### src/rtl/seq_divider.sv
// Restoring shift-subtract divider, one quotient bit per clock, start/done handshake.
// Define DIV_SIGNED_EN for two's-complement operands; default build is unsigned only.
module seq_divider #(
  parameter int WIDTH = 8
) (
  input  logic             clk,
  input  logic             rst,
  input  logic             start,
  input  logic [WIDTH-1:0] dividend,
  input  logic [WIDTH-1:0] divisor,
  output logic [WIDTH-1:0] quotient,
  output logic [WIDTH-1:0] remainder,
  output logic             busy,
  output logic             done,
  output logic             div_by_zero,
  output logic [1:0]       dbg_state
);

  localparam int CW = $clog2(WIDTH + 1);

  // Handshake: start is a level request sampled in IDLE and held until done is seen;
  // done stays high while start stays high and drops one edge after start is sampled low.
  typedef enum logic [1:0] {
    S_IDLE = 2'd0,
    S_RUN  = 2'd1,
    S_DONE = 2'd2
  } state_t;

  state_t           state_q, state_d;
  logic [CW-1:0]    cnt_q, cnt_d;
  logic [WIDTH-1:0] dvd_q, dvd_d;
  logic [WIDTH-1:0] dvs_q, dvs_d;
  // Before iteration i the partial remainder is below 2^(i-1), so WIDTH-1 bits suffice
  // for what is carried between iterations; the full-width value goes straight to remainder.
  logic [WIDTH-2:0] prem_q, prem_d;
  logic [WIDTH-2:0] quo_q, quo_d;
  logic [WIDTH-1:0] quotient_q, quotient_d;
  logic [WIDTH-1:0] remainder_q, remainder_d;
  logic             dbz_q, dbz_d;
`ifdef DIV_SIGNED_EN
  logic             neg_q_q, neg_q_d;
  logic             neg_r_q, neg_r_d;
`endif

  logic [WIDTH-1:0] shifted;
  logic [WIDTH:0]   trial;
  logic             borrow;
  logic [WIDTH-1:0] next_rem;
  logic [WIDTH-1:0] next_quo;

  always_comb begin
    state_d     = state_q;
    cnt_d       = cnt_q;
    dvd_d       = dvd_q;
    dvs_d       = dvs_q;
    prem_d      = prem_q;
    quo_d       = quo_q;
    quotient_d  = quotient_q;
    remainder_d = remainder_q;
    dbz_d       = dbz_q;
`ifdef DIV_SIGNED_EN
    neg_q_d     = neg_q_q;
    neg_r_d     = neg_r_q;
`endif

    shifted  = {prem_q, dvd_q[WIDTH-1]};
    trial    = {1'b0, shifted} - {1'b0, dvs_q};
    borrow   = trial[WIDTH];
    next_rem = borrow ? shifted : trial[WIDTH-1:0];
    next_quo = {quo_q, ~borrow};

    case (state_q)
      S_IDLE: begin
        if (start) begin
          if (divisor == '0) begin
            state_d     = S_DONE;
            quotient_d  = '1;
            remainder_d = dividend;
            dbz_d       = 1'b1;
          end else begin
            state_d = S_RUN;
            dbz_d   = 1'b0;
            cnt_d   = CW'(WIDTH);
            prem_d  = '0;
            quo_d   = '0;
`ifdef DIV_SIGNED_EN
            dvd_d   = dividend[WIDTH-1] ? (~dividend + WIDTH'(1)) : dividend;
            dvs_d   = divisor[WIDTH-1] ? (~divisor + WIDTH'(1)) : divisor;
            neg_q_d = dividend[WIDTH-1] ^ divisor[WIDTH-1];
            neg_r_d = dividend[WIDTH-1];
`else
            dvd_d   = dividend;
            dvs_d   = divisor;
`endif
          end
        end
      end
      S_RUN: begin
        dvd_d  = dvd_q << 1;
        prem_d = next_rem[WIDTH-2:0];
        quo_d  = next_quo[WIDTH-2:0];
        cnt_d  = cnt_q - CW'(1);
        if (cnt_q == CW'(1)) begin
          state_d = S_DONE;
`ifdef DIV_SIGNED_EN
          quotient_d  = neg_q_q ? (~next_quo + WIDTH'(1)) : next_quo;
          remainder_d = neg_r_q ? (~next_rem + WIDTH'(1)) : next_rem;
`else
          quotient_d  = next_quo;
          remainder_d = next_rem;
`endif
        end
      end
      S_DONE: begin
        if (!start) state_d = S_IDLE;
      end
      default: state_d = S_IDLE;
    endcase
  end

  always_ff @(posedge clk or posedge rst) begin
    if (rst) begin
      state_q     <= S_IDLE;
      cnt_q       <= '0;
      dvd_q       <= '0;
      dvs_q       <= '0;
      prem_q      <= '0;
      quo_q       <= '0;
      quotient_q  <= '0;
      remainder_q <= '0;
      dbz_q       <= 1'b0;
`ifdef DIV_SIGNED_EN
      neg_q_q     <= 1'b0;
      neg_r_q     <= 1'b0;
`endif
    end else begin
      state_q     <= state_d;
      cnt_q       <= cnt_d;
      dvd_q       <= dvd_d;
      dvs_q       <= dvs_d;
      prem_q      <= prem_d;
      quo_q       <= quo_d;
      quotient_q  <= quotient_d;
      remainder_q <= remainder_d;
      dbz_q       <= dbz_d;
`ifdef DIV_SIGNED_EN
      neg_q_q     <= neg_q_d;
      neg_r_q     <= neg_r_d;
`endif
    end
  end

  // Status is decoded from the state register only, so no input reaches an output combinationally.
  assign busy        = (state_q == S_RUN);
  assign done        = (state_q == S_DONE);
  assign div_by_zero = dbz_q;
  assign quotient    = quotient_q;
  assign remainder   = remainder_q;
  assign dbg_state   = state_q;

endmodule

### config.mk
export PLATFORM = asap7
export DESIGN_NAME = seq_divider
export DESIGN_NICKNAME = d
export VERILOG_FILES = /design/src/rtl/seq_divider.sv
export SDC_FILE = /design/constraint.sdc
export NUM_CORES = 1
export LEC_CHECK = 0
export BUFFER_PORTS_ARGS = -buffer_cell BUFx2_ASAP7_75t_R
export CAP_MARGIN = 20
export CORE_ASPECT_RATIO = 0.6
export CORE_MARGIN = 1
export CORE_UTILIZATION = 50
export CORNER = TC
export DETAILED_ROUTE_END_ITERATION = 6
export PLACE_DENSITY = 0.74
export RECOVER_POWER = 50
export SYNTH_ARGS = -nofsm -noshare
export SYNTH_HDL_FRONTEND = slang
export SYNTH_SLANG_ARGS = --single-unit
### constraint.sdc
# times in ps, capacitances in fF
create_clock -name clk -period 325 [get_ports clk]
set_input_delay 32.5 -clock clk [delete_from_list [all_inputs] [get_ports clk]]
set_output_delay 32.5 -clock clk [all_outputs]
set_load 1 [all_outputs]
==> flow_metrics.tcl, run 1 <==
set metrics [dict create \
    status "finished with violations" \
    violations "max-capacitance violations, max-slew violations, negative setup slack" \
    first_iter_violations 71 \
    min_from "dividend[3]" \
    yosys.area.top_type "DFFASRHQNx1" \
    path_buf_inv 1 \
    synth.area.top_cells "DFFASRHQNx1 46%, AO21x1 4.4%, OAI22x1 4.3%" \
    final_area_um2 53.8 \
    wl_um 908 \
    htree_levels 2 \
    die_w_um 14.1 \
    use_m2_pct 23.3 \
    use_m3_pct 14.6 \
    reg2reg_from "dvs_q[0]" \
    crit_slowest_cell "DFFASRHQNx1" \
    dp_hpwl_um 670 \
    clkTransAtPathRegs_ps 28 \
    synth_flop_cell "DFFASRHQNx1" \
    worstPathMaxFanout 7 \
    cellPowerDensity_nw_per_um2 20800 \
    grt_max_degree 54 \
    first_pass_iters 4 \
    synth_warnings 1 \
    holdWs_ps 1.96 \
    skew_ps 4.04 \
    clk_latency_ps 59 \
    power_w 0.00112 \
    grt.busiest_layer "M2" \
    gp_congestion 0.570 \
    final_hold_viol_count 0 \
    crit_type "register to register" \
    internal-power_w 0.000650 \
    relSlewSlack_pct -48.4 \
    rsz0062_at_grt "yes" \
    async_reset_ff_share_pct 100 \
    r2r_cells 9 \
    clock_path_buffers 2 \
    drc 0 \
    place_area_um2 51.4 \
    syn-cell-area_um2 44.1 \
    utilization_pct 63.4 \
    finalNetCount 438 \
    whs_endpoint "remainder[3]" \
    die_area_um2 131 \
    path_cells "INVx2 -> AND2x4 -> FAx1 -> MAJx2 -> OA211x2 -> OA21x2 -> OR2x2 -> AO21x1 -> AOI22x1" \
    grt_pass1_vias 2877 \
    final_layout_size_suffix_gt1_share_pct 38.0 \
    slowest_delay_ps 68 \
    placement.io_buffers 39 \
    cts_root_buf "BUFx4" \
    p_leak_nw 38.6 \
    cp-end-kind "register" \
    synth_seq_cells 53 \
    yosysSeqAreaShare_pct 45.6 \
    initial_core_util_pct 51.9 \
    nFillCells 456 \
    vias 3231 \
    r2r_end "remainder[1]" \
    arrival_ps 369 \
    power_switching_w 0.000469 \
    post_drt_wl_per_cell_um 1.93 \
    cts_sinks 53 \
    r2r_setup_slack_ps -3 \
    dieHeight_um 9.27 \
    post-synth-top-count-cell "DFFASRHQNx1" \
    required_ps 366 \
    grt_overflow_total 0 \
    coreArea_um2 84.9 \
    numCtsBuffers 5 \
    synth_top_cells_by_count "53 x DFFASRHQNx1, 38 x INVx1, 22 x AO21x1, 18 x AND2x2" \
    yosysUniqueCellTypes 40 \
    path_delay_family "compound AO/OA/AOI/OAI gates" \
    antenna_cells 0 \
    ir_worst_vdd_uv 5540 \
    drv_cap 1 \
    grt_util_all_layers_pct 8.54 \
    worst_pin_slew_ps 475 \
    finalCritPeriodShare_pct 101 \
    worst-path-stages 9 \
    viasPerCell 6.87 \
    startpoint_type "register" \
    drv_slew 54 \
    yosys.area.top_type_share_pct 45.6 \
    seqPwrFrac_pct 32.6 \
    syn_area_per_cell_um2 0.150 \
    grt_pass1_wl_um 1430 \
    power_frac_clock_pct 9.0 \
    hp-class "input pin to register" \
    num_io_pins 40 \
    ant_nets 0 \
    combinationalPowerShare_pct 58.4 \
    synth_cells 293 \
    cts_tree "built" \
    fin_crit_ps 328 \
    area_growth_pct 22.1 \
    worstHoldPathCells 3 \
    clock.fmax_mhz 3050 \
    swShare_pct 41.9 \
    rows 26 \
    setup_slack_ps -2.58 \
    finalSetupViolations 1 \
    grtUsagem4_pct 3.29 \
]
==> layer usage <==
metal	vias up	wire [um]	part of all wire, %
M4	18	129	14
M5	0	10	1.1
M6	0	0	0
M3	223	390	43
M7	-	0	0
M2	1798	378	42
M1	1192	-	-
==> worst max path at each step <==
| stage | slack [ps] | endpoint | from |
|---|---|---|---|
| floorplan | -4 | remainder[6] | dvd_q[7] |
| global placement | 3 | remainder[1] | dvs_q[0] |
| detailed placement | -3 | remainder[1] | dvs_q[0] |
| CTS | -2 | remainder[2] | dvs_q[0] |
| global route | -10 | remainder[1] | dvs_q[0] |
| finish | -3 | remainder[1] | dvs_q[0] |
==> power groups by stage <==
stage               Clock (W)  Sequential, W  Combinational (W)
floorplan                   0       0.000360           0.000526
global placement            0       0.000369           0.000632
detailed placement          0       0.000371           0.000638
CTS                  0.000103       0.000365           0.000642
global route         0.000107       0.000370           0.000686
finish               0.000101       0.000365           0.000653
==> cells in the final DEF, fill, tap and decap left out, types with 7 or more instances in the layout <==
cell / instances
AOI21x1: 7
OA211x2: 14
BUFx2: 54
DFFASRHQNx1: 53
AO21x1: 22
OAI21x1: 11
AOI22x1: 10
OA21x2: 17
BUFx3: 24
TIEHIx1: 53
AND2x2: 16
NAND2x1: 17
OAI22x1: 13
INVx1: 37
==> stage by stage <==
stage | cells | TNS, ps | worst slack, ps
6_report | 470 | -2.58 | -2.58
5_1_grt | 470 | -34.9 | -10.1
4_1_cts | 464 | -1.99 | -1.99
3_5_place_dp | 442 | -2.56 | -2.56
3_3_place_gp | 442 | 0 | 3.27
2_1_floorplan | 345 | -3.73 | -3.73
==> layout make-up <==
type / instances / area, um^2 / share of cell area, %
sequential: 53 / 20.1 / 37.3
timing repair buffer: 80 / 6.33 / 11.8
multi-input combinational: 183 / 20.9 / 38.7
tie: 53 / 2.32 / 4.31
inverter: 42 / 1.94 / 3.60
tap: 52 / 1.52 / 2.82
clock inverter: 1 / 0.0729 / 0.135
clock buffer: 6 / 0.714 / 1.33
==> worst register-to-register path, stage by stage (launching register included) <==
cell         delay [ps]
DFFASRHQNx1          68
INVx2                15
AND2x4               20
FAx1                 21
MAJx2                37
OA211x2              40
OA21x2               38
OR2x2                28
AO21x1               27
AOI22x1              16
==> logic make-up after synthesis <==
logic type / after synthesis / share of synthesized area (%)
AOI/OAI and AO/OA: 102 / 27.7
buffers and inverters: 57 / 7.54
DFF: 53 / 45.6
and+or+nand+nor: 66 / 13.9
xor gates and xnor gates: 10 / 3.84
adders and majority gates: 4 / 1.36
other: 1 / 0.0992
==> timing repair <==
item	CTS	global route
hold endpoints to repair	16	0
endpoints found under the setup margin	1	12
pin swaps	1	10
setup buffers	0	5
gates resized for setup	0	0
gates cloned	0	1
hold buffers	15	0
==> registers in the layout, summed over array words and instances (netlist names) <==
name / count
dbg_state: 2
quotient: 8
cnt_q: 4
remainder: 8
quo_q: 7
div_by_zero: 1
dvs_q: 8
dvd_q: 8
prem_q: 7
No activity file was read; power rests on OpenSTA's default activity.
==> run 2, diff against run 1 <==
- clock period: 325 -> 280 ps (I/O delays scaled with it)
==> run 2 against run 1 <==
Net effect: count of clock-buffer cells in the layout unchanged; non-clock buffer count up 29; cell count up 6.2%; global-route usage up 0.48 points; sequential share of layout area down 1.7 points; register-to-register slack worse by 45 ps; clock skew up 0.68 ps; sequential cell count unchanged; the run ends with negative setup slack unresolved; worst setup slack worse by 45 ps; die area unchanged; critical path depth unchanged; highest routed layer unchanged; wire length up 2.6%.
==> flow_metrics.tcl, run 2 (synthesis results as in run 1) <==
set metrics [dict create \
    status "finished with violations" \
    violations "negative setup slack" \
    worst_pin_slew_ps 247 \
    rsz0062_at_grt "yes" \
    tns_ps -561 \
    placement.io_buffers 39 \
    utilization_pct 66.4 \
    num_io_pins 40 \
    finalSetupViolations 17 \
    ir_worst_vdd_uv 7840 \
    finalCritPeriodShare_pct 117 \
    crit_type "register to register" \
    initial_core_util_pct 51.9 \
    rows 26 \
    final_common_cell "BUFx2" \
    hp-class "input pin to register" \
    cts_tree "built" \
    dieHeight_um 9.27 \
    first_pass_iters 3 \
    skew_ps 4.72 \
    viasPerCell 6.75 \
    cts_sinks 53 \
    dp_slack_ps -49.7 \
    final_hold_viol_count 0 \
    first_iter_violations 55 \
    grt_util_all_layers_pct 9.02 \
    drc 0 \
    area_growth_pct 27.9 \
    cp-end-kind "register" \
    drv_slew 0 \
    nFillCells 454 \
    grt_max_degree 54 \
    htree_levels 2 \
    finalNetCount 466 \
    m3_length_um 392 \
    die_w_um 14.1 \
    startpoint_type "register" \
    required_ps 325 \
    vias 3366 \
    numCtsBuffers 5 \
    fin_crit_ps 328 \
    coreArea_um2 84.9 \
    final_layout_size_suffix_gt1_share_pct 43.0 \
    post_drt_wl_per_cell_um 1.87 \
    drv_cap 0 \
    clock_path_buffers 2 \
    cellPowerDensity_nw_per_um2 24500 \
    arrival_ps 373 \
    grt_pass1_wl_um 1500 \
    worstPathMaxFanout 8 \
    dp_hpwl_um 706 \
    holdWs_ps 2.73 \
    power_w 0.00138 \
    clk_latency_ps 60 \
    cts_root_buf "BUFx4" \
    clkTransAtPathRegs_ps 31 \
    clock.fmax_mhz 3050 \
    grt_pass1_vias 2967 \
    drt-m2-wl_um 402 \
    gp_congestion 0.579 \
    grt_overflow_total 0 \
    relSlewSlack_pct 22.7 \
    die_area_um2 131 \
    setup_slack_ps -47.8 \
    dr_wl_m4_um 125 \
    wl_um 932 \
    antenna_cells 0 \
    final_cell_mix "58 x BUFx2, 53 x DFFASRHQNx1, 53 x TIEHIx1, 48 x BUFx3, 36 x INVx1" \
    p_leak_nw 42.5 \
    ant_nets 0 \
]
-- run 2: final timing paths --
| kind | cells after the start | endpoint | from | slack, ps |
|---|---|---|---|---|
| setup / recovery | 9 | remainder[2] | dvs_q[0] | -48 |
| hold / removal | 3 | dvd_q[2] | dividend[2] | 3 |
| setup reg to reg | 9 | remainder[2] | dvs_q[0] | -48 |
| hold reg to reg | 1 | quotient[1] | quotient[1] | 55 |
| max in group asynchronous | 3 | remainder[2] | rst | 194 |
| min in group asynchronous | 3 | div_by_zero | rst | 30 |
-- run 2: layer usage --
layer | share of wire, % | up-vias | track usage [%]
M7 | 0 | - | 0
M6 | 0 | 0 | 0
M5 | 1.1 | 0 | 1.23
M4 | 13 | 17 | 3.13
M3 | 42 | 220 | 15.2
M2 | 43 | 1880 | 25.1
M1 | - | 1249 | -
-- run 2: layout make-up --
cell class                      instances  area [um^2]  share of cell area [%]
Clock buffer                            6        0.583                    1.03
Clock inverter                          2        0.175                   0.310
Inverter                               42         1.95                    3.46
Multi-Input combinational cell        182         20.8                    36.9
Sequential cell                        53         20.1                    35.6
Tap cell                               52         1.52                    2.69
Tie cell                               53         2.32                    4.11
Timing Repair Buffer                  109         8.94                    15.8
-- run 2: per-stage QoR --
step	area, um^2	std cells
after detailed placement	53.7	467
after global routing	56.4	499
after CTS	56.2	497
after floorplan	46.5	345
final	56.4	499
after global placement	53.7	467
-- run 2: power breakdown --
part | internal [W] | switching (W) | total [W]
Combinational | 0.000437 | 0.000417 | 0.000854
Sequential | 0.000334 | 0.0000787 | 0.000413
Clock | 0.0000400 | 0.0000731 | 0.000113
Total | 0.000811 | 0.000569 | 0.00138
-- run 2: timing repair --
action / in CTS / in global routing
endpoints found under the hold margin: 17 / 1
resized for setup: 0 / 2
setup buffers: 6 / 1
setup endpoints to repair: 29 / 18
hold buffers: 16 / 1
pin swaps: 16 / 7
-- run 2: worst max-delay path, stage by stage, from the launching register on --
cell and delay (ps):
DFFASRHQNx1 69, INVx2 15, AND2x4 21, FAx1 21, MAJx2 35, OA211x2 38
OAI21x1 35, OR3x1 27, AND3x1 29, OA21x2 23
